**config.mk**
```make
export PLATFORM = ihp-sg13g2
export DESIGN_NAME = alu_pipe_reg
export DESIGN_NICKNAME = d
export VERILOG_FILES = /design/src/rtl/alu_pkg.sv /design/src/rtl/alu_core.sv /design/src/rtl/alu_pipe_reg.sv
export SDC_FILE = /design/constraint.sdc
export NUM_CORES = 1
export LEC_CHECK = 0
export ABC_AREA = 1
export BUFFER_PORTS_ARGS = -buffer_cell sg13g2_buf_2
export CAP_MARGIN = 20
export CORE_UTILIZATION = 38
export CTS_CLUSTER_DIAMETER = 30
export DETAILED_ROUTE_END_ITERATION = 10
export GPL_ROUTABILITY_DRIVEN = 1
export SLEW_MARGIN = 20
export SYNTH_ARGS = -nofsm -noshare
export SYNTH_HDL_FRONTEND = slang
export SYNTH_HIERARCHICAL = 1
export SYNTH_SLANG_ARGS = --single-unit
```
**constraint.sdc**
```tcl
create_clock -name clk -period 1.42 [get_ports clk]
set_clock_uncertainty 0.15 [all_clocks]
set_input_delay 0.142 -clock clk [delete_from_list [all_inputs] [get_ports clk]]
set_output_delay 0.142 -clock clk [all_outputs]
set_load 0.05 [all_outputs]
```
**src/rtl/alu_pkg.sv**
```systemverilog
// Shared opcode definitions for the pipelined ALU.
package alu_pkg;

    typedef logic [2:0] opcode_t;

    localparam opcode_t OP_ADD  = 3'b000;
    localparam opcode_t OP_SUB  = 3'b001;
    localparam opcode_t OP_AND  = 3'b010;
    localparam opcode_t OP_OR   = 3'b011;
    localparam opcode_t OP_XOR  = 3'b100;
    localparam opcode_t OP_ACC  = 3'b101;
    localparam opcode_t OP_CLR  = 3'b110;
    localparam opcode_t OP_PASS = 3'b111;

endpackage

```
**src/rtl/alu_core.sv**
```systemverilog
// Combinational ALU datapath; saturating arithmetic is built when ALU_SAT_EN is defined.
module alu_core
    import alu_pkg::*;
#(
    parameter int N = 4
) (
    input  logic [N-1:0] a,
    input  logic [N-1:0] b,
    input  logic [2:0]   op,
    input  logic [N-1:0] acc,
    output logic [N-1:0] result,
    output logic         carry,
    output logic         ovf,
    output logic         acc_we
);

    logic [N-1:0] lhs_s;
    logic [N-1:0] rhs_s;
    logic [N:0]   add_full_s;
    logic [N:0]   sub_full_s;
    logic         add_ovf_s;
    logic         sub_ovf_s;
    logic [N-1:0] raw_s;
    logic [N-1:0] sat_val_s;
    opcode_t      op_s;

    assign op_s = opcode_t'(op);

    // ACC adds in0 onto the accumulator, so acc takes the operand-A role there.
    always_comb begin
        lhs_s      = (op_s == OP_ACC) ? acc : a;
        rhs_s      = (op_s == OP_ACC) ? a : b;
        add_full_s = {1'b0, lhs_s} + {1'b0, rhs_s};
        sub_full_s = {1'b0, a} - {1'b0, b};
        add_ovf_s  = (lhs_s[N-1] == rhs_s[N-1]) && (add_full_s[N-1] != lhs_s[N-1]);
        sub_ovf_s  = (a[N-1] != b[N-1]) && (sub_full_s[N-1] != a[N-1]);
        // Overflow direction always follows the sign of operand A.
        sat_val_s  = lhs_s[N-1] ? {1'b1, {(N-1){1'b0}}} : {1'b0, {(N-1){1'b1}}};
    end

    // Opcode decode: raw result, flags and accumulator write enable.
    always_comb begin
        raw_s  = {N{1'b0}};
        carry  = 1'b0;
        ovf    = 1'b0;
        acc_we = 1'b0;
        case (op_s)
            OP_ADD: begin
                raw_s = add_full_s[N-1:0];
                carry = add_full_s[N];
                ovf   = add_ovf_s;
            end
            OP_SUB: begin
                raw_s = sub_full_s[N-1:0];
                carry = sub_full_s[N];
                ovf   = sub_ovf_s;
            end
            OP_AND:  raw_s = a & b;
            OP_OR:   raw_s = a | b;
            OP_XOR:  raw_s = a ^ b;
            OP_ACC: begin
                raw_s  = add_full_s[N-1:0];
                carry  = add_full_s[N];
                ovf    = add_ovf_s;
                acc_we = 1'b1;
            end
            OP_CLR: begin
                raw_s  = {N{1'b0}};
                acc_we = 1'b1;
            end
            OP_PASS: raw_s = a;
            default: raw_s = {N{1'b0}};
        endcase
    end

    // Final result; only ADD/SUB/ACC can raise ovf, so saturation touches nothing else.
    always_comb begin
`ifdef ALU_SAT_EN
        if (ovf) begin
            result = sat_val_s;
        end else begin
            result = raw_s;
        end
`else
        result = raw_s;
`endif
    end

endmodule

```
**src/rtl/alu_pipe_reg.sv**
```systemverilog
// Two-stage pipelined ALU with valid qualifier, flags and accumulator.
// Optional build macro ALU_SAT_EN selects saturating ADD/SUB/ACC in alu_core.
module alu_pipe_reg
    import alu_pkg::*;
#(
    parameter int N = 4
) (
    input  logic         clk,
    input  logic         rst,
    input  logic         in_valid,
    input  logic [2:0]   op,
    input  logic [N-1:0] in0,
    input  logic [N-1:0] in1,
    output logic [N-1:0] out,
    output logic         out_valid,
    output logic         carry,
    output logic         zero,
    output logic         ovf
);

    logic         s1_valid_r;
    logic [2:0]   s1_op_r;
    logic [N-1:0] s1_a_r;
    logic [N-1:0] s1_b_r;
    logic [N-1:0] acc_r;

    logic [N-1:0] result_s;
    logic         carry_s;
    logic         ovf_s;
    logic         acc_we_s;

    // Stage 1: capture operands, opcode and valid every cycle.
    always_ff @(posedge clk or posedge rst) begin
        if (rst) begin
            s1_valid_r <= 1'b0;
            s1_op_r    <= 3'b000;
            s1_a_r     <= {N{1'b0}};
            s1_b_r     <= {N{1'b0}};
        end else begin
            s1_valid_r <= in_valid;
            s1_op_r    <= op;
            s1_a_r     <= in0;
            s1_b_r     <= in1;
        end
    end

    alu_core #(.N(N)) u_core (
        .a      (s1_a_r),
        .b      (s1_b_r),
        .op     (s1_op_r),
        .acc    (acc_r),
        .result (result_s),
        .carry  (carry_s),
        .ovf    (ovf_s),
        .acc_we (acc_we_s)
    );

    // Stage 2: register result and flags; bubbles hold everything but out_valid.
    always_ff @(posedge clk or posedge rst) begin
        if (rst) begin
            out       <= {N{1'b0}};
            out_valid <= 1'b0;
            carry     <= 1'b0;
            zero      <= 1'b0;
            ovf       <= 1'b0;
        end else if (s1_valid_r) begin
            out       <= result_s;
            out_valid <= 1'b1;
            carry     <= carry_s;
            zero      <= (result_s == {N{1'b0}});
            ovf       <= ovf_s;
        end else begin
            out_valid <= 1'b0;
        end
    end

    // Accumulator; written in the same edge as out so back-to-back ACCs chain.
    always_ff @(posedge clk or posedge rst) begin
        if (rst) begin
            acc_r <= {N{1'b0}};
        end else if (s1_valid_r && acc_we_s) begin
            acc_r <= result_s;
        end else begin
            acc_r <= acc_r;
        end
    end

endmodule

```
* Yosys cells after proc, flatten, opt, wreduce, memory -nomap -nowiden
Cells that the tools add are included.
Word-level totals: bits in writable memories 0, input port bits 14, memories 0, flip-flop bits (word level) 24, ROM bits 0, latch bits 0
Operators by class: reduce and logical (&&, ||, !) cells 7, $add $sub $neg 2, equal/unequal tests 11, magnitude comparators 0, bitwise gates (word level) 3, multiply operators 0, shifts and indexed selects 0, mux-type cells 7, div/mod/pow operators 0
Operator list (count):
- $pmux W4 S7 | 1
- $eq A3 B3 Y1 const B | 4
- $mux W4 | 2
- $eq A3 B2 Y1 const B | 2
- $add A4 B4 Y5 | 1
- $sub A4 B4 Y5 | 1
- $and A4 B4 Y4 | 1
- $logic_not A4 Y1 | 1
- $or A4 B4 Y4 | 1
- $pmux W1 S2 | 2
- $reduce_or A2 Y1 | 2
- $xor A4 B4 Y4 | 1
- $eq A3 B1 Y1 const B | 1
- $logic_and A1 B1 Y1 | 3
- $logic_not A3 Y1 | 1
- $ne A1 B1 Y1 | 3
- $mux W1 | 2
- $eq A1 B1 Y1 | 1

* Logic depth before layout (Yosys ltp)
Gate-level depths: netlist of the first run.
depth after elaboration 6, mapped depth 17, mapped depth without buffers 16

* By module
Netlist of the first run, hierarchy kept.
Modules (own cells, without submodules):
- alu_pipe_reg | seq. area each 1175.7 um^2, instances 1, cells each 54, area an instance 1446.1 um^2
- alu_core | seq. area each 0.0 um^2, instances 1, cells each 140, area an instance 1162.9 um^2

* Worst setup path after synthesis of the first run
OpenSTA, ideal clock, no wires.
path type reg-to-reg, start register s1_op_r[1], end register zero, arrival 1.199 ns, stages on the path, launching flop included 15, clock period less this slack 1.466 ns, slack -0.046 ns, required time 1.152 ns, cells stage by stage dfrbpq_1 -> inv_4 -> nand3_1 -> buf_4 -> buf_8 -> o21ai_1 -> xor2_1 -> nand2_2 -> nand3_1 -> nand2_1 -> nand2_1 -> nand2_1 -> nor2_1 -> nand3_1 -> nand2_1
On the way: cells in the longest elaborated chain, start to end 5, elaborated cells on any way between the ends 14, classes of those cells add/sub: 1; eq/ne: 7; mux: 3; reduce/logical: 3
RTL lines:
- from (decl) | RTL line alu_pipe_reg.sv:22 | logic [2:0] s1_op_r;
- from (signal assigned) | RTL line alu_pipe_reg.sv:41 | s1_op_r <= op;
- $eq A3 B3 Y1 | RTL line alu_core.sv:31, alu_core.sv:32, alu_core.sv:47
- $mux W4 (on tied branches) | RTL line alu_core.sv:31, alu_core.sv:32
- $add A4 B4 Y5 | RTL line alu_core.sv:33 | add_full_s = {1'b0, lhs_s} + {1'b0, rhs_s};
- $pmux W4 S7 * | RTL line alu_core.sv:47 | case (op_s)
- named net result_s[3] | RTL line alu_pipe_reg.sv:27 | logic [N-1:0] result_s;
- $logic_not A4 Y1 * | RTL line alu_pipe_reg.sv:70 | zero <= (result_s == {N{1'b0}});
- to (signal assigned) | RTL line alu_pipe_reg.sv:70
- to (decl) | RTL line alu_pipe_reg.sv:17 | output logic zero,
Mark *: on every way through the listed nets, which the timed path passes. The rest lies on a longest branch. A chain may end at the register's enable or synchronous reset.

* Worst setup path in the final report of the first run
start register s1_op_r[1], end register carry
On the way: cells in the longest elaborated chain, start to end 4, elaborated cells on any way between the ends 8, classes of those cells add/sub: 1; eq/ne: 2; mux: 3; reduce/logical: 2
RTL lines:
- $eq A3 B3 Y1 | RTL line alu_core.sv:31, alu_core.sv:32, alu_core.sv:47
- $mux W4 (on tied branches) | RTL line alu_core.sv:31, alu_core.sv:32
- $add A4 B4 Y5 | RTL line alu_core.sv:33
- $pmux W1 S2 * | RTL line alu_core.sv:47
- named net carry_s | RTL line alu_pipe_reg.sv:28 | logic carry_s;
- to (signal assigned) | RTL line alu_pipe_reg.sv:69 | carry <= carry_s;
- to (decl) | RTL line alu_pipe_reg.sv:16 | output logic carry,
Marked as above.

==> results of run 1 <==
[cell families (layout without fill, tap and decap cells)]
| kind of cell | count (synthesis) | in the layout |
|---|---|---|
| simple gates | 102 | 102 |
| compound gates | 31 | 31 |
| buf+inv | 31 | 109 |
| flops | 24 | 24 |
| xor+xnor | 4 | 4 |
| mux | 2 | 2 |
[worst max-delay path by stage]
| stage | start | to | slack, ns |
|---|---|---|---|
| finish | s1_op_r[1] | carry | -0.11 |
| global route | s1_op_r[0] | zero | -0.23 |
| CTS | s1_op_r[1] | zero | -0.09 |
| detailed placement | s1_op_r[1] | zero | -0.09 |
| global placement | s1_op_r[1] | zero | -0.08 |
| floorplan | s1_op_r[1] | zero | -0.03 |
[stage by stage]
stage | std cells | cell area (sq um) | TNS, ns
3_3_place_gp | 248 | 3040 | -0.451
5_1_grt | 272 | 3470 | -2.06
4_1_cts | 269 | 3400 | -0.475
2_1_floorplan | 194 | 2610 | -0.0298
6_report | 272 | 3470 | -0.692
3_5_place_dp | 248 | 3040 | -0.578
[routing by layer]
layer   global-route usage, %  vias up  part of all wire (%)  routed length [um]
Metal1                      -      798                     -                   -
Metal2                   14.9      661                    56                2850
Metal3                   7.43       37                    40                2020
Metal4                      0        2                   4.2                 215
Metal5                      0        -                 0.059                   3
[sequential cells by signal, summed over array words and instances, names as in the netlist]
signal	flops
s1_valid_r	1
s1_op_r	3
out	4
carry	1
s1_a_r	4
out_valid	1
zero	1
acc_r	4
s1_b_r	4
ovf	1
[cells in the final DEF, fill, tap and decap left out, drive strengths merged, types with 4 or more instances in the layout]
| master | instances |
|---|---|
| buf | 70 |
| nand2 | 57 |
| inv | 27 |
| dfrbpq | 24 |
| o21ai | 20 |
| nand3 | 15 |
| nor2 | 15 |
| dlygate4sd3 | 12 |
| a21oi | 7 |
| nand2b | 6 |
| a22oi | 4 |
| nor3 | 4 |
[timing repair]
action | 4_1_cts | 5_1_grt
gates resized for setup | 16 | 13
hold endpoints to repair | 12 | 0
hold buffers | 12 | 0
setup buffers | 1 | 3
pin swaps | 9 | 16
endpoints found under the setup margin | 9 | 11
[area by class of cell]
| cell class | count | area, sq um |
|---|---|---|
| timing repair buffer | 74 | 726 |
| inverter | 27 | 160 |
| sequential | 24 | 1180 |
| clock buffer | 8 | 94.3 |
| fill | 373 | 3080 |
| multi-input combinational | 139 | 1310 |
[power groups by stage]
stage | Clock (W) | Sequential, W | Combinational, W
global route | 0.000333 | 0.00102 | 0.000379
floorplan | 0 | 0.00106 | 0.000156
detailed placement | 0 | 0.00102 | 0.000293
CTS | 0.000305 | 0.00102 | 0.000328
global placement | 0 | 0.00102 | 0.000290
finish | 0.000297 | 0.00102 | 0.000344
==> impl_metrics.py, run 1 <==
metrics = {
    "detailed_routing": {
        "dr.pass1.iters": 4,
        "dr_total_vias": 1498,
        "drt_wl_total_um": 5090,
        "ant_nets": 0,
        "vias_per_cell": 5.51,
        "drt_iter0_drc": 81,
        "routedWlPerCell_um": 18.7,
        "route.detailed.drc": 0,
    },
    "finish": {
        "synthToLayoutAreaGrowth_pct": 33.0,
        "final_nets": 285,
        "n_antenna_cell": 0,
        "finish.utilization_pct": 52.9,
        "drive_gt1_share_pct": 25.7,
    },
    "pwr": {
        "pwr-share-seq_pct": 61.3,
        "p_int_w": 0.00128,
        "p_switching_w": 0.000377,
        "p_per_area_nw_per_um2": 478,
        "netSwitchingFraction_pct": 22.8,
        "pwr-share-comb_pct": 20.8,
        "power_frac_clock_pct": 17.9,
        "p_leak_nw": 214,
        "fin_total_pwr_w": 0.00166,
        "vdd_drop_max_uv": 6320,
    },
    "die": {
        "io-pin-count": 22,
        "initial_core_util_pct": 39.8,
        "die_h_um": 118,
        "die_x_um": 118,
        "fp.dieArea_sq_um": 13900,
        "coreArea_sq_um": 6550,
        "tap_cells": 0,
        "num_rows": 21,
    },
    "yosys": {
        "synth-simple-area-share_pct": 31.6,
        "seq_area_frac_synth_pct": 45.1,
        "netlist_area_sq_um": 2610,
        "avgSynthCellArea_sq_um": 13.4,
        "synth_comb_area_leader": "simple AND/OR/NAND/NOR gates",
        "synth_flop_cell": "dfrbpq_1",
        "synth_compound_area_share_pct": 11.1,
        "ys_top_cells_by_area": "dfrbpq_1 45%, nand2_1 15%, o21ai_1 7.0%",
        "synthTopCellsByCount": "54 x nand2_1, 25 x inv_1, 24 x dfrbpq_1",
        "yosys_warnings": 4,
        "synthXorXnorAreaFrac_pct": 2.23,
        "yosysMostFrequentCell": "nand2_1",
        "ys_types": 25,
        "synthCells": 194,
        "synth_top_area_cell": "dfrbpq_1",
        "synth_nets": 208,
        "synth_mux_area_share_pct": 1.46,
        "ys_seq_elements": 24,
        "yosysTopAreaCellShare_pct": 45.1,
    },
    "critical_path": {
        "cp_slowest_cell": "dfrbpq_2",
        "cp_num_cells": 15,
        "cp_top_family": "simple AND/OR/NAND/NOR gates",
        "reg2reg_depth": 15,
        "crit_required_ns": 1.35,
        "r2r_setup_slack_ns": -0.11,
        "worstPathMaxFanout": 7,
        "endpoint_kind": "flip-flop",
        "critPathArrivalTime_ns": 1.46,
        "cp_slowest_stage_delay_ns": 0.21,
        "criticalPathCategory": "flip-flop to flip-flop",
        "rr_startpoint": "s1_op_r[1]",
        "crit_top_cell": "nand2_2",
        "r2r-end": "carry",
        "path_buf_inv": 5,
        "path_cells": "inv_4, nand3_1, buf_4, buf_8, nand2_2, o21ai_1, xor2_1, buf_1, inv_2, nor2_2, nor3_2, nor2_2, nand2_2, nand2_2, mux2_2",
        "critPathLaunchType": "flip-flop",
    },
    "run": {
        "cap_violations": 0,
    },
    "status": {
        "violations": "negative setup slack",
        "status": "finished with violations",
    },
    "grt": {
        "grt_overflow_total": 0,
        "antenna_found_initial": 0,
        "grt_pass1_vias": 1472,
        "grt_pass1_wl_um": 8500,
        "grt_max_degree": 9,
        "grt_usage_pct": 5.34,
    },
    "timing": {
        "fmax_ghz": 0.656,
        "setup_viol": 11,
        "fin_hold_ws_ns": 0.0969,
        "period_needed_ns": 1.53,
        "slew_headroom_pct": 90.2,
        "slew_violations": 0,
        "worst_slew_pin_slew_ns": 0.246,
        "drv_fanout": 0,
        "finalCritPeriodShare_pct": 107,
        "final-hold-violation-count": 0,
        "rsz0062_at_grt": "yes",
        "finalWorstSetupSlack_ns": -0.105,
    },
    "place": {
        "pre_cts_ws_ns": -0.0880,
        "gp_congestion": 0.480,
        "place_hpwl_um": 3810,
        "numPortBuffers": 21,
    },
    "min_path": {
        "hold_path.class": "primary input to async pin",
    },
    "cts": {
        "cts_root_buf": "buf_4",
        "cts_buffer_depth": 2,
        "cts_buffers": 5,
        "cts_tree": "done",
        "clkTransAtPathRegs_ns": 0.05,
        "clock_sinks": 24,
        "htree_levels": 2,
        "clock_latency_ns": 0.19,
    },
}
(Power assumes the default switching activity.)
==> run 2: changes to the inputs <==
--- a/config.mk
+++ b/config.mk
@@ -8,6 +8,7 @@
 export ABC_AREA = 1
 export BUFFER_PORTS_ARGS = -buffer_cell sg13g2_buf_2
 export CAP_MARGIN = 20
+export CORE_ASPECT_RATIO = 1.75
 export CORE_UTILIZATION = 38
 export CTS_CLUSTER_DIAMETER = 30
 export DETAILED_ROUTE_END_ITERATION = 10
==> impl_metrics.py, run 2 (synthesis gave the netlist of run 1 again) <==
metrics = {
    "status": {
        "status": "finished with violations",
        "violations": "negative setup slack",
    },
    "timing": {
        "finalWorstSetupSlack_ns": -0.143,
        "slew_headroom_pct": 88.8,
        "slew_violations": 0,
        "fmax_ghz": 0.640,
        "drv_fanout": 0,
        "finalCritPeriodShare_pct": 110,
        "worst_slew_pin_slew_ns": 0.281,
        "rsz0062_at_grt": "yes",
        "setup_tns_ns": -1.02,
        "final-hold-violation-count": 0,
        "period_needed_ns": 1.56,
        "setup_viol": 11,
    },
    "grt": {
        "grt_usage_pct": 5.56,
        "grt_max_degree": 9,
        "grt_pass1_vias": 1496,
        "grt_pass1_wl_um": 8650,
        "grt_overflow_total": 0,
        "antenna_found_initial": 0,
    },
    "pwr": {
        "p_per_area_nw_per_um2": 468,
        "p_leak_nw": 208,
        "fin_total_pwr_w": 0.00166,
        "vdd_drop_max_uv": 5970,
    },
    "detailed_routing": {
        "dr.pass1.iters": 4,
        "drt_wl_total_um": 5190,
        "metal3WireLength_um": 1670,
        "dr_total_vias": 1533,
        "route.detailed.drc": 0,
        "wirelength_metal2_um": 3310,
        "routedWlPerCell_um": 18.3,
        "drt_iter0_drc": 127,
        "dr_wl_metal4_um": 212,
        "ant_nets": 0,
        "vias_per_cell": 5.40,
    },
    "run": {
        "cap_violations": 0,
    },
    "critical_path": {
        "critPathLaunchType": "flip-flop",
        "endpoint_kind": "flip-flop",
        "criticalPathCategory": "flip-flop to flip-flop",
        "worstPathMaxFanout": 8,
        "crit_required_ns": 1.35,
        "critPathArrivalTime_ns": 1.49,
    },
    "finish": {
        "final_nets": 297,
        "multi_input_area_sq_um": 1320,
        "drive_gt1_share_pct": 27.1,
        "finish.instance_area_sq_um": 3550,
        "synthToLayoutAreaGrowth_pct": 35.9,
        "final_common_cell": "buf_1",
        "final_cell_mix": "48 x buf_1, 37 x nand2_1, 28 x buf_2",
        "register_area_sq_um": 1180,
        "n_antenna_cell": 0,
        "n_fill_cell": 389,
    },
    "cts": {
        "htree_levels": 2,
        "cts_tree": "done",
        "clock_latency_ns": 0.19,
        "clkTransAtPathRegs_ns": 0.05,
        "cts_root_buf": "buf_4",
        "clock_sinks": 24,
        "cts_buffers": 5,
        "cts_buffer_depth": 2,
    },
    "die": {
        "coreArea_sq_um": 6550,
        "fp.dieArea_sq_um": 14100,
        "io-pin-count": 22,
        "tap_cells": 0,
        "initial_core_util_pct": 39.8,
        "num_rows": 28,
        "die_x_um": 97.6,
        "die_h_um": 145,
    },
    "place": {
        "numPortBuffers": 21,
        "gp_congestion": 0.466,
        "dpl-instance-area_sq_um": 3070,
        "place_hpwl_um": 3970,
    },
    "min_path": {
        "hold_path.class": "flip-flop to flip-flop",
    },
}
[run 2: changes by cell type in the layout (fill, tap and decap cells not counted), sizes merged]
| cell | change |
|---|---|
| buf | +12 |
[run 2: layout make-up]
| type | instances | share of cell area, % |
|---|---|---|
| multi-input cells | 139 | 37.2 |
| flip-flops and latches | 24 | 33.3 |
| repair buffers | 86 | 22.3 |
| inverters | 27 | 4.55 |
| clock buffers | 8 | 2.66 |
[run 2: path summary, 6_finish.rpt]
check	startpoint	end	slack [ns]	depth (start not counted)
setup / recovery	s1_op_r[1]	zero	-0.14	12
hold / removal	out[1]	out[1]	0.15	2
setup reg to reg	s1_op_r[1]	zero	-0.14	12
hold reg to reg	out[1]	out[1]	0.15	2
max in group asynchronous	rst	s1_a_r[3]	0.71	3
min in group asynchronous	rst	s1_a_r[1]	0.19	2
[run 2: repair_timing]
item,in CTS,in global routing
setup endpoints to repair,9,11
setup buffers,7,2
endpoints found under the hold margin,12,0
gates resized for setup,24,9
hold buffers,12,0
pin swaps,17,8
[run 2: metrics by stage]
stage / setup WS [ns] / util, % / hold WS (ns) / instances
after floorplan: -0.0262 / - / 0.0241 / 194
after CTS: -0.143 / 53.4 / 0.148 / 282
after detailed placement: -0.155 / 46.8 / 0.0831 / 255
after global placement: -0.108 / 46.8 / 0.0826 / 255
after global routing: -0.269 / 54.1 / 0.168 / 284
final: -0.143 / 54.1 / 0.148 / 284
[run 2: per-layer routing]
layer | up-vias | global-route usage [%] | share of wire (%)
Metal1 | 823 | - | -
Metal2 | 678 | 17.5 | 64
Metal3 | 32 | 6.03 | 32
Metal4 | 0 | 0 | 4.1
Metal5 | - | 0 | 0
[run 2: worst max-delay path: stages, from the launching register on]
cell and delay [ns]:
dfrbpq_2 0.20, inv_4 0.03, nand3_1 0.12, buf_2 0.15, o21ai_1 0.14, xor2_1 0.19, nand2_2 0.10, buf_1 0.08
nand3_1 0.05, nand2_2 0.07, nor2_2 0.06, nand3_1 0.06, nand2_1 0.04
[run 2: power by group]
part | switching [W] | internal (W) | total [W]
Combinational | 0.000204 | 0.000148 | 0.000351
Clock | 0.000146 | 0.000154 | 0.000300
Sequential | 0.0000289 | 0.000981 | 0.00101
Total | 0.000378 | 0.00128 | 0.00166
==> run 3: changes to the inputs <==
--- a/config.mk
+++ b/config.mk
@@ -13,8 +13,8 @@
 export CTS_CLUSTER_DIAMETER = 30
 export DETAILED_ROUTE_END_ITERATION = 10
 export GPL_ROUTABILITY_DRIVEN = 1
+export HOLD_SLACK_MARGIN = 0.15
 export SLEW_MARGIN = 20
 export SYNTH_ARGS = -nofsm -noshare
 export SYNTH_HDL_FRONTEND = slang
-export SYNTH_HIERARCHICAL = 1
 export SYNTH_SLANG_ARGS = --single-unit
==> impl_metrics.py, run 3 <==
metrics = {
    "status": {
        "status": "finished with violations",
        "violations": "negative setup slack",
    },
    "cts": {
        "cts_buffers": 5,
        "cts_tree": "done",
        "htree_levels": 2,
        "clkTransAtPathRegs_ns": 0.04,
        "cts_root_buf": "buf_4",
        "cts_buffer_depth": 2,
        "clock_latency_ns": 0.19,
        "clock_sinks": 24,
    },
    "pwr": {
        "p_leak_nw": 219,
        "vdd_drop_max_uv": 3640,
        "p_per_area_nw_per_um2": 459,
    },
    "grt": {
        "antenna_found_initial": 0,
        "grt_max_degree": 9,
        "grt_overflow_total": 0,
        "grt_pass1_vias": 1355,
        "grt_pass1_wl_um": 8280,
        "grt_usage_pct": 5.34,
    },
    "detailed_routing": {
        "metal3WireLength_um": 1560,
        "vias_per_cell": 5.07,
        "dr_wl_metal4_um": 293,
        "dr_total_vias": 1430,
        "wirelength_metal2_um": 3240,
        "ant_nets": 0,
        "dr.pass1.iters": 4,
        "drt_iter0_drc": 100,
        "route.detailed.drc": 0,
        "routedWlPerCell_um": 18.0,
        "drt_wl_total_um": 5090,
    },
    "min_path": {
        "hold_path.class": "flip-flop to flip-flop",
    },
    "yosys": {
        "seq_area_frac_synth_pct": 43.8,
        "netlist_area_sq_um": 2680,
        "ys_types": 25,
        "synth_flop_cell": "dfrbpq_1",
        "yosysMostFrequentCell": "nand2_1",
        "ys_top_cells_by_area": "dfrbpq_1 44%, nand2_1 13%, o21ai_1 6.1%",
        "yosysTopAreaCellShare_pct": 43.8,
        "yosys_warnings": 1,
        "ys_seq_elements": 24,
        "synth_nets": 212,
        "avgSynthCellArea_sq_um": 13.6,
        "synth_top_area_cell": "dfrbpq_1",
        "synthCells": 198,
        "synthTopCellsByCount": "49 x nand2_1, 24 x dfrbpq_1, 22 x nor2_1",
    },
    "place": {
        "gp_congestion": 0.478,
        "dpl-instance-area_sq_um": 3120,
        "place_hpwl_um": 4050,
        "pre_cts_ws_ns": -0.0673,
        "numPortBuffers": 21,
    },
    "critical_path": {
        "critPathLaunchType": "flip-flop",
        "worstPathMaxFanout": 5,
        "r2r-end": "zero",
        "path_cells": "buf_1, nor2_2, buf_1, buf_1, nand3_1, nand2_1, nand2_2, nand3_1, nand2_2, nor2_2, nand3_1, nor2_2, nand3_1, nand2_1",
        "r2r_setup_slack_ns": -0.04,
        "crit_top_cell": "nand3_1",
        "path_buf_inv": 3,
        "criticalPathCategory": "flip-flop to flip-flop",
        "reg2reg_depth": 14,
        "cp_slowest_cell": "dfrbpq_2",
        "cp_top_family": "simple AND/OR/NAND/NOR gates",
        "endpoint": "zero",
        "crit_required_ns": 1.34,
        "cp_num_cells": 14,
        "endpoint_kind": "flip-flop",
        "critPathArrivalTime_ns": 1.38,
        "startpoint": "s1_op_r[1]",
        "cp_slowest_stage_delay_ns": 0.21,
        "rr_startpoint": "s1_op_r[1]",
    },
    "timing": {
        "worst_slew_pin_slew_ns": 0.237,
        "final-hold-violation-count": 0,
        "fmax_ghz": 0.685,
        "rsz0062_at_grt": "yes",
        "drv_fanout": 0,
        "fin_hold_ws_ns": 0.145,
        "period_needed_ns": 1.46,
        "finalCritPeriodShare_pct": 103,
        "slew_violations": 0,
        "setup_viol": 3,
        "finalWorstSetupSlack_ns": -0.0394,
        "slew_headroom_pct": 90.6,
    },
    "die": {
        "coreArea_sq_um": 6890,
        "io-pin-count": 22,
        "die_x_um": 98.5,
        "tap_cells": 0,
        "die_h_um": 146,
        "num_rows": 29,
        "fp.dieArea_sq_um": 14400,
        "initial_core_util_pct": 38.9,
    },
    "finish": {
        "finish.instance_area_sq_um": 3550,
        "n_antenna_cell": 0,
        "final_common_cell": "buf_1",
        "final_nets": 298,
        "drive_gt1_share_pct": 27.3,
        "final_cell_mix": "41 x buf_1, 38 x nand2_1, 26 x buf_2",
        "synthToLayoutAreaGrowth_pct": 32.2,
        "finish.utilization_pct": 51.5,
    },
    "run": {
        "cap_violations": 0,
    },
}
[run 3: how the worst min path moves through the flow]
stage                        start          to  cells past startpoint  slack, ns
after floorplan             in0[0]   s1_a_r[0]                      0       0.02
after global placement    in_valid  s1_valid_r                      1       0.08
after detailed placement    in0[2]   s1_a_r[2]                      1       0.08
after CTS                      rst  s1_valid_r                      2       0.15
after global routing        out[0]      out[0]                      2       0.17
final                       out[0]      out[0]                      2       0.15
[run 3: metrics by stage]
step | setup TNS [ns] | std cells | total power, W
floorplan | 0 | 198 | 0.00123
global placement | -0.0552 | 256 | 0.00132
detailed placement | -0.0755 | 256 | 0.00133
CTS | -0.00130 | 275 | 0.00163
global route | -1.02 | 282 | 0.00171
finish | -0.0530 | 282 | 0.00163
[run 3: layer usage]
layer	GRT usage, %	share of wire (%)	vias to the layer above
Metal1	-	-	824
Metal2	16.4	64	571
Metal3	6.07	31	35
Metal4	0	5.8	0
Metal5	0	0	-
[run 3: report_power, final]
part	total, W	switching (W)	internal, W
sequential	0.00101	0.0000266	0.000984
clock	0.000267	0.000137	0.000130
combinational	0.000350	0.000201	0.000149
total	0.00163	0.000365	0.00126
[run 3: logic make-up (layout without fill, tap and decap cells)]
group	count (synthesis)	in the layout	share of synthesized area (%)
muxes	2	2	1.35
and+or+nand+nor	112	112	35.4
buffers and inverters	27	111	7.23
DFF	24	24	43.8
AOI/OAI and AO/OA	31	31	11.1
xor gates and xnor gates	2	2	1.08
[run 3: cell type report]
cell class / count / area, sq um
clock buffer: 5 / 72.6
fill: 459 / 3350
inverter: 24 / 142
multi-input combinational: 147 / 1380
sequential: 24 / 1180
timing repair buffer: 82 / 777
[run 3: tightest hold or removal path, stage by stage, from the launching register on]
cell and delay [ns]:
dfrbpq_1 0.18, inv_1 0.03, a21oi_1 0.05
[run 3: timing repair]
item                       4_1_cts  5_1_grt
gates resized for setup         10       10
setup buffers                    2        6
setup endpoints to repair        5       10
pin swaps                       13        3
hold endpoints to repair        13        1
hold buffers                    13        1
